### src/rtl/hazard_stall_controller_pkg.sv
// Shared types and constants for the hazard stall controller.
package hazard_pkg;

    localparam int unsigned REG_W = 5;
    localparam int unsigned PERF_W = 32;
    localparam logic [REG_W-1:0] REG_ZERO = REG_W'(0);

    localparam int unsigned DEF_LOAD_USE_CYCLES = 1;
    localparam int unsigned DEF_BR_ALU_CYCLES = 1;
    localparam int unsigned DEF_BR_LOAD_CYCLES = 2;
    // A branch/jr on a load sitting in MEM always needs exactly one cycle.
    localparam int unsigned BR_MEM_CYCLES = 1;

    typedef enum logic [1:0] {
        ST_RUN    = 2'd0,
        ST_STALL  = 2'd1,
        ST_FREEZE = 2'd2
    } state_e;

    function automatic int unsigned max_u(input int unsigned a, input int unsigned b);
        return (a > b) ? a : b;
    endfunction

endpackage

### src/rtl/hazard_stall_controller_if.sv
// Pipeline-side bundle between the ID stage and the hazard stall controller.
interface hazard_stall_controller_if;
    import hazard_pkg::*;

    logic [REG_W-1:0]  ID_Rs;
    logic [REG_W-1:0]  ID_Rt;
    logic              ID_UsesRt;
    logic              ID_Branch;
    logic              ID_Jr;
    logic              ID_Jump;
    logic              BranchTaken;
    logic              EX_RegWrite;
    logic              EX_MemRead;
    logic [REG_W-1:0]  EX_WriteReg;
    logic              MEM_MemRead;
    logic [REG_W-1:0]  MEM_WriteReg;
    logic              MemBusy;

    logic              PCWrite;
    logic              IFIDWrite;
    logic              IFIDFlush;
    logic              ControlMuxSignal;
    logic              PipeFreeze;
    logic [PERF_W-1:0] StallCycles;
    logic [PERF_W-1:0] FlushCount;

    // Pipeline side: supplies instruction/stage info, consumes enables.
    modport master (
        output ID_Rs, ID_Rt, ID_UsesRt, ID_Branch, ID_Jr, ID_Jump, BranchTaken,
               EX_RegWrite, EX_MemRead, EX_WriteReg, MEM_MemRead, MEM_WriteReg, MemBusy,
        input  PCWrite, IFIDWrite, IFIDFlush, ControlMuxSignal, PipeFreeze,
               StallCycles, FlushCount
    );

    // Controller side.
    modport slave (
        input  ID_Rs, ID_Rt, ID_UsesRt, ID_Branch, ID_Jr, ID_Jump, BranchTaken,
               EX_RegWrite, EX_MemRead, EX_WriteReg, MEM_MemRead, MEM_WriteReg, MemBusy,
        output PCWrite, IFIDWrite, IFIDFlush, ControlMuxSignal, PipeFreeze,
               StallCycles, FlushCount
    );

endinterface

### src/rtl/hazard_stall_controller_detect.sv
// Combinational hazard detection: flags LU/BRA/BRL/BRM and the stall length N.
module hazard_detect
    import hazard_pkg::*;
#(
    parameter int unsigned LOAD_USE_CYCLES = DEF_LOAD_USE_CYCLES,
    parameter int unsigned BR_ALU_CYCLES   = DEF_BR_ALU_CYCLES,
    parameter int unsigned BR_LOAD_CYCLES  = DEF_BR_LOAD_CYCLES,
    parameter int unsigned CNT_W           = 2
) (
    input  logic [REG_W-1:0] id_rs_i,
    input  logic [REG_W-1:0] id_rt_i,
    input  logic             id_uses_rt_i,
    input  logic             id_branch_i,
    input  logic             id_jr_i,
    input  logic             ex_reg_write_i,
    input  logic             ex_mem_read_i,
    input  logic [REG_W-1:0] ex_write_reg_i,
    input  logic             mem_mem_read_i,
    input  logic [REG_W-1:0] mem_write_reg_i,
    output logic             hazard_o,
    output logic [CNT_W-1:0] cycles_o
);

    logic        ex_match;
    logic        mem_match;
    logic        br_op;
    logic        lu;
    logic        bra;
    logic        brl;
    logic        brm;
    int unsigned need;

    // $zero is never a real producer, so it never matches.
    assign ex_match  = (ex_write_reg_i != REG_ZERO) &&
                       ((ex_write_reg_i == id_rs_i) || (id_uses_rt_i && (ex_write_reg_i == id_rt_i)));
    assign mem_match = (mem_write_reg_i != REG_ZERO) &&
                       ((mem_write_reg_i == id_rs_i) || (id_uses_rt_i && (mem_write_reg_i == id_rt_i)));
    assign br_op     = id_branch_i | id_jr_i;

    assign lu  = ex_mem_read_i && ex_match;
    assign bra = br_op && ex_reg_write_i && !ex_mem_read_i && ex_match;
    assign brl = br_op && ex_mem_read_i && ex_match;
    assign brm = br_op && mem_mem_read_i && mem_match;

    // Longest stall demanded by any active hazard.
    always_comb begin
        need = 32'd0;
        if (lu)  need = max_u(need, LOAD_USE_CYCLES);
        if (bra) need = max_u(need, BR_ALU_CYCLES);
        if (brl) need = max_u(need, BR_LOAD_CYCLES);
        if (brm) need = max_u(need, BR_MEM_CYCLES);
    end

    assign hazard_o = lu | bra | brl | brm;
    assign cycles_o = CNT_W'(need);

endmodule

### src/rtl/hazard_stall_controller.sv
// Hazard stall sequencer for the 5-stage core: stalls, IF/ID flushes and memory freeze.
// Optional perf counters enabled by defining HAZARD_PERF_CNT_EN.
module hazard_stall_controller
    import hazard_pkg::*;
#(
    parameter int unsigned LOAD_USE_CYCLES = DEF_LOAD_USE_CYCLES,
    parameter int unsigned BR_ALU_CYCLES   = DEF_BR_ALU_CYCLES,
    parameter int unsigned BR_LOAD_CYCLES  = DEF_BR_LOAD_CYCLES
) (
    input  logic                      Clk,
    input  logic                      Rst,
    hazard_stall_controller_if.slave  hz
);

    localparam int unsigned MAX_CYCLES = max_u(max_u(LOAD_USE_CYCLES, BR_ALU_CYCLES),
                                               max_u(BR_LOAD_CYCLES, BR_MEM_CYCLES));
    localparam int unsigned CNT_W = $clog2(MAX_CYCLES + 1);

    state_e           state_q;
    state_e           saved_q;
    state_e           eff_state;
    logic [CNT_W-1:0] cnt_q;
    logic             hazard;
    logic [CNT_W-1:0] need_cycles;
    logic             flush_req;
    logic             pc_write;
    logic             ifid_write;
    logic             ifid_flush;
    logic             ctrl_pass;
    logic             pipe_freeze;

    hazard_detect #(
        .LOAD_USE_CYCLES (LOAD_USE_CYCLES),
        .BR_ALU_CYCLES   (BR_ALU_CYCLES),
        .BR_LOAD_CYCLES  (BR_LOAD_CYCLES),
        .CNT_W           (CNT_W)
    ) u_detect (
        .id_rs_i         (hz.ID_Rs),
        .id_rt_i         (hz.ID_Rt),
        .id_uses_rt_i    (hz.ID_UsesRt),
        .id_branch_i     (hz.ID_Branch),
        .id_jr_i         (hz.ID_Jr),
        .ex_reg_write_i  (hz.EX_RegWrite),
        .ex_mem_read_i   (hz.EX_MemRead),
        .ex_write_reg_i  (hz.EX_WriteReg),
        .mem_mem_read_i  (hz.MEM_MemRead),
        .mem_write_reg_i (hz.MEM_WriteReg),
        .hazard_o        (hazard),
        .cycles_o        (need_cycles)
    );

    // Once memory is ready again, the state that was frozen resumes this cycle.
    assign eff_state = (state_q == ST_FREEZE) ? saved_q : state_q;
    assign flush_req = (hz.ID_Branch && hz.BranchTaken) || hz.ID_Jump || hz.ID_Jr;

    // Sequencer: freeze save/restore, stall entry and stall countdown.
    always_ff @(posedge Clk) begin
        if (Rst) begin
            state_q <= ST_RUN;
            saved_q <= ST_RUN;
            cnt_q   <= '0;
        end else if (hz.MemBusy) begin
            // cnt is simply held while frozen, so only the state needs saving.
            if (state_q != ST_FREEZE) begin
                saved_q <= state_q;
            end
            state_q <= ST_FREEZE;
        end else begin
            case (eff_state)
                ST_STALL: begin
                    if (cnt_q <= CNT_W'(1)) begin
                        state_q <= ST_RUN;
                        cnt_q   <= '0;
                    end else begin
                        state_q <= ST_STALL;
                        cnt_q   <= cnt_q - CNT_W'(1);
                    end
                end
                default: begin
                    if (hazard && (need_cycles > CNT_W'(1))) begin
                        state_q <= ST_STALL;
                        cnt_q   <= need_cycles - CNT_W'(1);
                    end else begin
                        state_q <= ST_RUN;
                    end
                end
            endcase
        end
    end

    // Pipeline controls; priority is reset > memory busy > stall > flush.
    always_comb begin
        pc_write    = 1'b1;
        ifid_write  = 1'b1;
        ifid_flush  = 1'b0;
        ctrl_pass   = 1'b1;
        pipe_freeze = 1'b0;
        if (Rst) begin
            pc_write   = 1'b0;
            ifid_write = 1'b0;
            ctrl_pass  = 1'b0;
            ifid_flush = 1'b1;
        end else if (hz.MemBusy) begin
            pipe_freeze = 1'b1;
            pc_write    = 1'b0;
            ifid_write  = 1'b0;
        end else if ((eff_state == ST_STALL) || hazard) begin
            pc_write   = 1'b0;
            ifid_write = 1'b0;
            ctrl_pass  = 1'b0;
        end else if (flush_req) begin
            ifid_flush = 1'b1;
        end
    end

    assign hz.PCWrite          = pc_write;
    assign hz.IFIDWrite        = ifid_write;
    assign hz.IFIDFlush        = ifid_flush;
    assign hz.ControlMuxSignal = ctrl_pass;
    assign hz.PipeFreeze       = pipe_freeze;

`ifdef HAZARD_PERF_CNT_EN
    logic [PERF_W-1:0] stall_cycles_q;
    logic [PERF_W-1:0] flush_count_q;

    // Bubble-cycle and flush-pulse counters, free-running with natural wrap.
    always_ff @(posedge Clk) begin
        if (Rst) begin
            stall_cycles_q <= '0;
            flush_count_q  <= '0;
        end else begin
            if (!ctrl_pass) begin
                stall_cycles_q <= stall_cycles_q + PERF_W'(1);
            end
            if (ifid_flush) begin
                flush_count_q <= flush_count_q + PERF_W'(1);
            end
        end
    end

    assign hz.StallCycles = stall_cycles_q;
    assign hz.FlushCount  = flush_count_q;
`else
    assign hz.StallCycles = 32'd0;
    assign hz.FlushCount  = 32'd0;
`endif

endmodule

### src/flat_wrapper.sv
// flat-port wrapper written by rule: the top's interface ports become plain ports
module hazard_stall_controller_flat import hazard_pkg::*;
#(
    parameter int unsigned LOAD_USE_CYCLES = DEF_LOAD_USE_CYCLES,
    parameter int unsigned BR_ALU_CYCLES   = DEF_BR_ALU_CYCLES,
    parameter int unsigned BR_LOAD_CYCLES  = DEF_BR_LOAD_CYCLES
)
  (Clk, Rst, hz_ID_Rs, hz_ID_Rt, hz_ID_UsesRt, hz_ID_Branch, hz_ID_Jr, hz_ID_Jump, hz_BranchTaken, hz_EX_RegWrite, hz_EX_MemRead, hz_EX_WriteReg, hz_MEM_MemRead, hz_MEM_WriteReg, hz_MemBusy, hz_PCWrite, hz_IFIDWrite, hz_IFIDFlush, hz_ControlMuxSignal, hz_PipeFreeze, hz_StallCycles, hz_FlushCount);
  hazard_stall_controller_if hz_i ();
  input  logic Clk;
  input  logic Rst;
  input wire logic [$bits(hz_i.ID_Rs)-1:0] hz_ID_Rs;
  input wire logic [$bits(hz_i.ID_Rt)-1:0] hz_ID_Rt;
  input wire logic [$bits(hz_i.ID_UsesRt)-1:0] hz_ID_UsesRt;
  input wire logic [$bits(hz_i.ID_Branch)-1:0] hz_ID_Branch;
  input wire logic [$bits(hz_i.ID_Jr)-1:0] hz_ID_Jr;
  input wire logic [$bits(hz_i.ID_Jump)-1:0] hz_ID_Jump;
  input wire logic [$bits(hz_i.BranchTaken)-1:0] hz_BranchTaken;
  input wire logic [$bits(hz_i.EX_RegWrite)-1:0] hz_EX_RegWrite;
  input wire logic [$bits(hz_i.EX_MemRead)-1:0] hz_EX_MemRead;
  input wire logic [$bits(hz_i.EX_WriteReg)-1:0] hz_EX_WriteReg;
  input wire logic [$bits(hz_i.MEM_MemRead)-1:0] hz_MEM_MemRead;
  input wire logic [$bits(hz_i.MEM_WriteReg)-1:0] hz_MEM_WriteReg;
  input wire logic [$bits(hz_i.MemBusy)-1:0] hz_MemBusy;
  output wire logic [$bits(hz_i.PCWrite)-1:0] hz_PCWrite;
  output wire logic [$bits(hz_i.IFIDWrite)-1:0] hz_IFIDWrite;
  output wire logic [$bits(hz_i.IFIDFlush)-1:0] hz_IFIDFlush;
  output wire logic [$bits(hz_i.ControlMuxSignal)-1:0] hz_ControlMuxSignal;
  output wire logic [$bits(hz_i.PipeFreeze)-1:0] hz_PipeFreeze;
  output wire logic [$bits(hz_i.StallCycles)-1:0] hz_StallCycles;
  output wire logic [$bits(hz_i.FlushCount)-1:0] hz_FlushCount;
  assign hz_i.ID_Rs = hz_ID_Rs;
  assign hz_i.ID_Rt = hz_ID_Rt;
  assign hz_i.ID_UsesRt = hz_ID_UsesRt;
  assign hz_i.ID_Branch = hz_ID_Branch;
  assign hz_i.ID_Jr = hz_ID_Jr;
  assign hz_i.ID_Jump = hz_ID_Jump;
  assign hz_i.BranchTaken = hz_BranchTaken;
  assign hz_i.EX_RegWrite = hz_EX_RegWrite;
  assign hz_i.EX_MemRead = hz_EX_MemRead;
  assign hz_i.EX_WriteReg = hz_EX_WriteReg;
  assign hz_i.MEM_MemRead = hz_MEM_MemRead;
  assign hz_i.MEM_WriteReg = hz_MEM_WriteReg;
  assign hz_i.MemBusy = hz_MemBusy;
  assign hz_PCWrite = hz_i.PCWrite;
  assign hz_IFIDWrite = hz_i.IFIDWrite;
  assign hz_IFIDFlush = hz_i.IFIDFlush;
  assign hz_ControlMuxSignal = hz_i.ControlMuxSignal;
  assign hz_PipeFreeze = hz_i.PipeFreeze;
  assign hz_StallCycles = hz_i.StallCycles;
  assign hz_FlushCount = hz_i.FlushCount;
  hazard_stall_controller #(.LOAD_USE_CYCLES(LOAD_USE_CYCLES), .BR_ALU_CYCLES(BR_ALU_CYCLES), .BR_LOAD_CYCLES(BR_LOAD_CYCLES)) u_core (.Clk(Clk), .Rst(Rst), .hz(hz_i));
endmodule
### config.mk
export PLATFORM = asap7
export DESIGN_NAME = hazard_stall_controller_flat
export DESIGN_NICKNAME = d
export VERILOG_FILES = /design/src/rtl/hazard_stall_controller_pkg.sv /design/src/rtl/hazard_stall_controller_if.sv /design/src/rtl/hazard_stall_controller_detect.sv /design/src/rtl/hazard_stall_controller.sv /design/src/flat_wrapper.sv
export SDC_FILE = /design/constraint.sdc
export NUM_CORES = 1
export LEC_CHECK = 0
export BUFFER_PORTS_ARGS = -buffer_cell BUFx4_ASAP7_75t_R
export CORE_ASPECT_RATIO = 0.9
export CORE_MARGIN = 1.5
export CORE_UTILIZATION = 43
export CORNER = BC
export CTS_BUF_LIST = BUFx4_ASAP7_75t_R BUFx8_ASAP7_75t_R BUFx16f_ASAP7_75t_R
export CTS_CLUSTER_SIZE = 10
export DETAILED_ROUTE_END_ITERATION = 8
export GPL_TIMING_DRIVEN = 0
export PLACE_DENSITY = 0.86
export SLEW_MARGIN = 10
export SYNTH_ARGS = -nofsm -noshare
export SYNTH_HDL_FRONTEND = slang
export SYNTH_SLANG_ARGS = --single-unit
### constraint.sdc
# times in ps, capacitances in fF
create_clock -name Clk -period 270 [get_ports Clk]
set_clock_uncertainty 5 [all_clocks]
set_input_delay 54 -clock Clk [delete_from_list [all_inputs] [get_ports Clk]]
set_output_delay 54 -clock Clk [all_outputs]
set_load 0.5 [all_outputs]
### asap7_excerpts/config.mk
# From asap7/config.mk (excerpt)
# A value set with ?= is a default, which the design's own settings replace.
export DONT_USE_CELLS          = *x1p*_ASAP7* *xp*_ASAP7*
export DONT_USE_CELLS          += SDF* ICG*
export IO_PLACER_H             ?= M4
export IO_PLACER_V             ?= M5
export PLACE_DENSITY ?= 0.60
export MIN_ROUTING_LAYER       ?= M2
export MIN_CLK_ROUTING_LAYER   ?= M4
export MAX_ROUTING_LAYER       ?= M7
### asap7_excerpts/tech.lef
# From asap7/lef/asap7_tech_1x_201209.lef (excerpt)
LAYER M2
  TYPE ROUTING ;
  DIRECTION HORIZONTAL ;
  WIDTH 0.018 ;
  PITCH 0.045 0.036 ;
END M2
LAYER M3
  TYPE ROUTING ;
  DIRECTION VERTICAL ;
  PITCH 0.036 ;
  WIDTH 0.018 ;
END M3
LAYER M4
  TYPE ROUTING ;
  DIRECTION HORIZONTAL ;
  PITCH 0.048 ;
  WIDTH 0.024 ;
END M4
LAYER M5
  TYPE ROUTING ;
  DIRECTION VERTICAL ;
  PITCH 0.048 ;
  WIDTH 0.024 ;
END M5
LAYER M6
  TYPE ROUTING ;
  DIRECTION HORIZONTAL ;
  PITCH 0.064 ;
  WIDTH 0.032 ;
END M6
LAYER M7
  TYPE ROUTING ;
  DIRECTION VERTICAL ;
  PITCH 0.064 ;
  WIDTH 0.032 ;
  TYPE ROUTING ;
  DIRECTION VERTICAL ;
END M7
# From asap7/lef/asap7sc7p5t_28_R_1x_220121a.lef (excerpt)
SITE asap7sc7p5t
  CLASS CORE ;
  SIZE 0.054 BY 0.270 ;
END asap7sc7p5t
### asap7_excerpts/setRC.tcl
# From asap7/setRC.tcl (excerpt)
# Resistance in kohm and capacitance in fF, per um of wire. Final timing uses extracted values instead.
set_layer_rc -layer M2 -resistance 4.62311E-02 -capacitance 1.84542E-01
set_layer_rc -layer M3 -resistance 3.63251E-02 -capacitance 1.53955E-01
set_layer_rc -layer M4 -resistance 2.03083E-02 -capacitance 1.89434E-01
set_layer_rc -layer M5 -resistance 1.93005E-02 -capacitance 1.71593E-01
set_layer_rc -layer M6 -resistance 1.18619E-02 -capacitance 1.76146E-01
set_layer_rc -layer M7 -resistance 1.25311E-02 -capacitance 1.47030E-01
set_wire_rc -signal -resistance 3.23151E-02 -capacitance 1.73323E-01
set_wire_rc -clock -resistance 5.13971E-02 -capacitance 1.44549E-01
### asap7_excerpts/cells.lib
/* Excerpt of the cell library that the flow read, with its values unchanged. It holds, for a
   selection of cell families, the type with the most instances after synthesis. It also covers part
   of the worst setup path after layout. Delay tables are given for some arcs of that path. Where
   several tables fit an arc's edges, the slowest sets its delay; tables that set no delay on this
   path are left out. The other tables are samples, cut to their first index points. Units and
   nominal conditions, the same in each file, are given once. Everything else is left out. */
/* asap7/lib/NLDM/asap7sc7p5t_AO_RVT_FF_nldm_211120.lib.gz */
library (asap7sc7p5t_AO_RVT_FF_nldm_211120) {
  delay_model : table_lookup;
  capacitive_load_unit (1,ff);
  leakage_power_unit : "1pW";
  time_unit : "1ps";
  voltage_unit : "1V";
  nom_temperature : 0;
  nom_voltage : 0.77;
  operating_conditions (PVT_0P77V_0C) {
    process : 1;
    temperature : 0;
    voltage : 0.77;
  }
  lu_table_template (delay_template_7x7_x1) {
    variable_1 : input_net_transition;
    variable_2 : total_output_net_capacitance;
  }
  cell (AOI221x1_ASAP7_75t_R) {
    area : 0.20412;
    pin (Y) {
      direction : output;
      function : "(!A1 * !B1 * !C) + (!A1 * !B2 * !C) + (!A2 * !B1 * !C) + (!A2 * !B2 * !C)";
      timing () {
        related_pin : "B2";
        timing_sense : negative_unate;
        timing_type : combinational;
        when : "(A1 * !A2 * B1 * !C)";
        cell_rise (delay_template_7x7_x1) {
          index_1 ("5, 10, 20, 40, 80, 160, 320");
          index_2 ("0.72, 1.44, 2.88, 5.76, 11.52, 23.04, 46.08");
          values ( \
            "9.91946, 12.6724, 18.1373, 29.0134, 50.7124, 94.0944, 180.863", \
            "11.1408, 13.9264, 19.3774, 30.2737, 51.9856, 95.3481, 182.121", \
            "13.1934, 16.2399, 21.8185, 32.6634, 54.4034, 97.8116, 184.515", \
            "16.0672, 19.7238, 26.0982, 37.548, 59.2754, 102.713, 189.393", \
            "19.9118, 24.6074, 32.3927, 45.8789, 69.0415, 112.424, 198.841", \
            "25.161, 31.0796, 41.1079, 57.8762, 85.389, 131.943, 218.77", \
            "32.4455, 39.9994, 52.6863, 74.0446, 108.615, 163.335, 256.858" \
          );
        }
      }
    }
    pin (A1) {
      direction : input;
      capacitance : 0.975663;
      rise_capacitance : 0.958602;
      fall_capacitance : 0.975663;
    }
    pin (A2) {
      direction : input;
      capacitance : 0.929709;
      rise_capacitance : 0.919729;
      fall_capacitance : 0.929709;
    }
    pin (B1) {
      direction : input;
      capacitance : 0.978058;
      rise_capacitance : 0.962469;
      fall_capacitance : 0.978058;
    }
    pin (B2) {
      direction : input;
      capacitance : 0.937198;
      rise_capacitance : 0.927948;
      fall_capacitance : 0.937198;
    }
    pin (C) {
      direction : input;
      capacitance : 0.953341;
      rise_capacitance : 0.953341;
      fall_capacitance : 0.952166;
    }
  }
}
/* asap7/lib/NLDM/asap7sc7p5t_INVBUF_RVT_FF_nldm_220122.lib.gz */
library (asap7sc7p5t_INVBUF_RVT_FF_nldm_211120) {
  power_lut_template (power_template_7x7_x1) {
    variable_1 : input_transition_time;
    variable_2 : total_output_net_capacitance;
  }
  cell (BUFx2_ASAP7_75t_R) {
    area : 0.0729;
    leakage_power () {
      value : 86.9786;
    }
    pin (Y) {
      direction : output;
      function : "A";
      internal_power () {
        related_pin : "A";
        rise_power (power_template_7x7_x1) {
          index_1 ("5, 10");
          index_2 ("1.44, 2.88, 5.76");
          values ( \
            "0.225307, 0.235589, 0.246502", \
            "0.218563, 0.227516, 0.237905" \
          );
        }
      }
    }
    pin (A) {
      direction : input;
      capacitance : 0.577042;
      rise_capacitance : 0.577042;
      fall_capacitance : 0.576706;
    }
  }
  cell (INVx1_ASAP7_75t_R) {
    area : 0.04374;
    leakage_power () {
      value : 32.6162;
    }
    pin (Y) {
      direction : output;
      function : "!A";
    }
    pin (A) {
      direction : input;
      capacitance : 0.683716;
      rise_capacitance : 0.683678;
      fall_capacitance : 0.683716;
    }
  }
}
/* asap7/lib/NLDM/asap7sc7p5t_SIMPLE_RVT_FF_nldm_211120.lib.gz */
library (asap7sc7p5t_SIMPLE_RVT_FF_nldm_250407) {
  lu_table_template (delay_template_7x7) {
    variable_1 : input_net_transition;
    variable_2 : total_output_net_capacitance;
  }
  power_lut_template (power_template_7x7) {
    variable_1 : input_transition_time;
    variable_2 : total_output_net_capacitance;
  }
  cell (AND3x1_ASAP7_75t_R) {
    area : 0.08748;
    pin (Y) {
      direction : output;
      function : "(A * B * C)";
      timing () {
        related_pin : "A";
        timing_sense : positive_unate;
        timing_type : combinational;
        cell_rise (delay_template_7x7) {
          index_1 ("5, 10, 20, 40, 80, 160, 320");
          index_2 ("0.72, 1.44, 2.88, 5.76, 11.52, 23.04, 46.08");
          values ( \
            "16.0344, 18.6404, 23.0903, 31.0843, 46.3355, 76.5464, 136.823", \
            "17.3127, 19.9042, 24.3472, 32.3537, 47.6155, 77.8285, 138.107", \
            "19.8466, 22.4517, 26.9087, 34.9106, 50.1874, 80.3965, 140.697", \
            "23.2598, 25.891, 30.4629, 38.6268, 53.9673, 84.1819, 144.492", \
            "28.0943, 30.7526, 35.2763, 43.4149, 58.9087, 89.3045, 149.595", \
            "34.8629, 37.6854, 42.2992, 50.426, 65.7889, 96.2693, 156.899", \
            "44.3464, 47.5245, 52.4611, 60.7998, 76.2058, 106.644, 167.15" \
          );
        }
      }
    }
    pin (A) {
      direction : input;
      capacitance : 0.653322;
      rise_capacitance : 0.652422;
      fall_capacitance : 0.653322;
    }
    pin (B) {
      direction : input;
      capacitance : 0.612447;
      rise_capacitance : 0.612447;
      fall_capacitance : 0.601276;
    }
    pin (C) {
      direction : input;
      capacitance : 0.645417;
      rise_capacitance : 0.645417;
      fall_capacitance : 0.633478;
    }
  }
  cell (XNOR2x2_ASAP7_75t_R) {
    area : 0.16038;
    cell_leakage_power : 154.365;
    leakage_power () {
      value : 154.365;
    }
    pin (Y) {
      direction : output;
      function : "(A * B) + (!A * !B)";
      internal_power () {
        related_pin : "B";
        rise_power (power_template_7x7) {
          index_1 ("5, 10");
          index_2 ("1.44, 2.88, 5.76");
          values ( \
            "1.28126, 1.30148, 1.31864", \
            "1.26902, 1.28803, 1.30624" \
          );
        }
      }
    }
    pin (A) {
      direction : input;
      capacitance : 1.08224;
      rise_capacitance : 1.07583;
      fall_capacitance : 1.08224;
    }
    pin (B) {
      direction : input;
      capacitance : 1.01434;
      rise_capacitance : 1.01434;
      fall_capacitance : 0.918217;
    }
  }
}
/* asap7/lib/NLDM/asap7sc7p5t_SEQ_RVT_FF_nldm_220123.lib */
library (asap7sc7p5t_SEQ_RVT_FF_nldm_220123) {
  cell (DFFHQNx1_ASAP7_75t_R) {
    area : 0.2916;
    leakage_power () {
      value : 150.698;
    }
    pin (QN) {
      direction : output;
      function : "IQN";
    }
    pin (CLK) {
      direction : input;
      capacitance : 0.52201;
      rise_capacitance : 0.517449;
      fall_capacitance : 0.52201;
    }
    pin (D) {
      direction : input;
      capacitance : 0.62135;
      rise_capacitance : 0.62135;
      fall_capacitance : 0.619256;
    }
    ff (IQN,IQNN) {
      clocked_on : "CLK";
      next_state : "!D";
    }
  }
}
Use of the excerpt's cells after synthesis
{ "synth_cell_usage": {"columns": ["cell_type", "n", "total_area_um2"], "rows": [
  ["BUFx2", 66, 4.811],
  ["XNOR2x2", 20, 3.208],
  ["INVx1", 8, 0.350],
  ["DFFHQNx1", 6, 1.750],
  ["AND3x1", 4, 0.350],
  ["AOI221x1", 1, 0.204],
  ["other types (16)", 32, 3.339],
  ["total", 137, 14.011]
]} }

Slew, load and delay along the final worst setup path
With extracted wires. A load is pins plus wire; the timer also models wire resistance, so a delay can differ from the table's value at that load.
{ "layout_launch": {"path_type": "input to output", "port_arrival_ps": 54.0} }
{ "layout_arcs": {"columns": ["cell_type", "arc", "edge_in_out", "input_wire_delay_ps", "in_slew_ps", "fanout", "load_cap_fF", "cell_delay_ps"], "rows": [
  ["BUFx4", "A->Y", "rise->rise", 0.0, 0.1, 3, 3.44, 16.8],
  ["XNOR2x2", "A->Y", "rise->fall", 0.4, 10.7, 1, 0.72, 24.7],
  ["AND4x1", "D->Y", "fall->fall", 0.1, 6.7, 1, 0.63, 12.3],
  ["AO33x2", "B2->Y", "fall->fall", 0.1, 5.9, 2, 2.00, 29.6],
  ["AOI221x1", "B2->Y", "fall->rise", 0.3, 12.8, 2, 1.50, 14.8],
  ["AND3x1", "A->Y", "rise->rise", 0.2, 21.0, 2, 1.31, 22.1],
  ["BUFx2", "A->Y", "rise->rise", 0.1, 12.8, 1, 0.63, 13.8],
  ["BUFx4", "A->Y", "rise->rise", 0.0, 5.4, 1, 0.84, 16.2]
]} }
{ "layout_capture": {"arrival_ps": 205.5, "t_required_ps": 211.0, "path_slack_ps": 5.5} }

==> results.md <==
* LEAKAGE at about 0.015 uW
* Synthesized area at between 10 and 15 um^2
* Post-CTS Hold Buffers at 0
* DRC at 0
* Sequential fraction of the synthesis area at 0.1249
* Slew Limit Fails at 0
* Worst-path clk slew at roughly 8.0 ps
* DR WL/cell at around 1.3 um
* Clk buf depth at 2
* Ratio of cells with drive above 1 in the final layout at 0.5690
* Fin nets at roughly 270
* First-pass GRT wire length at around 560 um
* Kind of critical path: in2out
* Ports at 100
* TritonCTS clock tree: done
* Drt pass-1 iters at 2
* Tmin final at between 200 and 300 ps
* Status: complete, no violations
* Clk Latency, worst-skew pair at roughly 34 ps
* Startpoint types: input pin
* Post-Place Setup Slack at ~2.4 ps
* CTS root buffer: BUFx4
* Largest area contributor in the netlist: BUFx2
* Final setup vio count at 0
* RSZ-0062 raised after global routing: false
* Cts bufs inserted at 3
* FP Rows at 19
* Core Region at approximately 31 um^2
* Via density at roughly 4.4
* Die Wd at between 9 and 10 um
* Initial Util at 0.4557
* Clock sink count at 6
* Relative slew slack at 0.9083
* Post-DRT Antenna Nets at 0
* H-tree depth at 1
* Syn Area/Cell at between 0.1 and 0.15 um^2
* Yosys warnings at 1
* Number of hold violations in the final report at 0
* Critical Path AT at 205 ps
* CP max FO at 3
* Routability cong. at a little over 0.5
* Vias at ~1200
* Crit-path most repeated cell: BUFx4
* Die Height at 8.415 um
* Inserted Diodes at 0
* Worst path cell trace: BUFx4, XNOR2x2, AND4x1, AO33x2, AOI221x1, AND3x1, BUFx2, BUFx4
* Port bufs at 34
* Max Clock Freq at roughly 3.8 GHz
* Vias in the first global route at around 1200
* Layout Area Growth over Synthesis at 55.88%
* Final WS setup at ~5.5 ps
* Pwr dens at around 7000 mW/mm^2
* Critical path required time at approximately 210 ps
* Top cell type's share of synthesized area at 0.3434
* Max-Cap Viols at 0
* CP endpoint kind: primary output
* Fin crit share at 0.9795
* Setup TNS at 0 ps
* Post-Layout Cell Count at around 280
* Worst Tran Pin Value at between 20 and 30 ps
* Largest cells by area after synthesis: BUFx2 (34%), XNOR2x2 (23%), DFFHQNx1 (12%), AO21x1 (3.7%), AND2x2 (2.5%)
* Gr usage total at 0.06045
* Synth cell types at 22
* Detailed Place HPWL at 363.2 um
* Synth Register Bits at 6
* Syn Inst Count at between 100 and 150
* GRT Residual Overflow at 0
* DIE AREA at between 70 and 80 um^2
* Delay of the slowest cell on the worst path at about 30 ps
* Maximum VDD drop at slightly above 2 mV
* Slowest CP cell: AO33x2
* Inst Count DP at roughly 270
* Largest net degree at the start of global routing at 10
* Min-Delay Path Class: in2reg
* Drt initial violations at 2
* Final wirelength at approximately 370 um
logic make-up after synthesis:
family                 synth area share
flip-flops                       0.1249
buffers and inverters            0.3684
AND/OR/NAND/NOR                  0.1217
AO/OA/AOI/OAI                    0.1530
XOR/XNOR                         0.2289
other                          0.003122
registers in the layout, summed over array words and instances, names as in the netlist:
signal	cells
u_core.cnt_q	2
u_core.state_q	2
u_core.saved_q	2
report_power, final:
group          total, uW  internal, uW  switching [uW]
clock network       38.0          26.3            11.6
registers           34.8          34.3           0.473
logic               79.9          54.2            25.6
total                153           115            37.7
what timing repair did:
item,CTS,global route
setup buffers,0,2
gates resized for setup,0,1
endpoints found under the setup margin,0,1
placed cells by master, fill, tap and decap left out, drive strengths merged, types with 2 or more instances in the layout:
| master | instances |
|---|---|
| BUF | 105 |
| TIELO | 64 |
| XNOR2 | 20 |
| INV | 8 |
| DFFHQN | 6 |
| AO21 | 6 |
| AND2 | 4 |
| AND3 | 4 |
| AND4 | 3 |
| OA21 | 3 |
| OR5 | 2 |
| AOI211 | 2 |
| NAND2 | 2 |
| AOI21 | 2 |
cell type report:
cell class              count  area [um^2]
fillers                   184        8.908
multi-input cells          56        7.071
plain buffers              66        4.811
repair buffers             36        3.645
tie cells                  64        2.799
flip-flops and latches      6        1.750
well taps                  38        1.108
inverters                   8       0.3499
clock buffers               3       0.3062
stage by stage:
| step | hold slack (ps) | power, uW | utilization | cell area (um^2) |
|---|---|---|---|---|
| floorplan | 30.16 | 87.79 | - | 16.77 |
| global placement | 31.12 | 112.2 | 0.6942 | 21.35 |
| detailed placement | 31.64 | 112.9 | 0.6942 | 21.35 |
| CTS | 28.46 | 150.9 | 0.7041 | 21.65 |
| global route | 28.27 | 159.5 | 0.7103 | 21.84 |
| finish | 28.86 | 152.6 | 0.7103 | 21.84 |
path summary, 6_finish.rpt:
| path | startpoint | end | slack, ps | depth (start not counted) |
|---|---|---|---|---|
| setup reg to reg | u_core.state_q[1] | u_core.state_q[0] | 111 | 5 |
| hold / removal | Rst | u_core.saved_q[0] | 29 | 2 |
| hold reg to reg | u_core.cnt_q[1] | u_core.cnt_q[1] | 32 | 1 |
| setup / recovery | hz_EX_WriteReg[0] | hz_PCWrite | 6 | 8 |
per-layer routing:
layer	vias to the layer above	GRT usage	routed length (um)
M4	56	0.04641	61
M3	118	0.1131	145
M2	509	0.09383	107
M1	525	-	-
M5	0	0.04905	55
M7	-	0	0
M6	0	0	0
cells in the mapped netlist:
master / n
XNOR2x2: 20
AO221x1: 1
NAND2x1: 2
NOR2x1: 1
AND4x1: 3
INVx1: 8
AO33x2: 1
TIELOx1: 1
AOI221x1: 1
DFFHQNx1: 6
AND5x1: 1
AOI21x1: 2
AO21x1: 6
AND3x1: 4
AOI211x1: 2
OA211x2: 1
OR2x2: 1
BUFx2: 66
AO32x1: 1
AND2x2: 4
OA21x2: 3
OR5x1: 2
worst max-delay path, delay by kind of cell:
family	cells	cell delay, ps
buffers and inverters	3	47
AND/OR/NAND/NOR	2	34
AO/OA/AOI/OAI	2	44
XOR/XNOR	1	25
(Power assumes the default switching activity.)
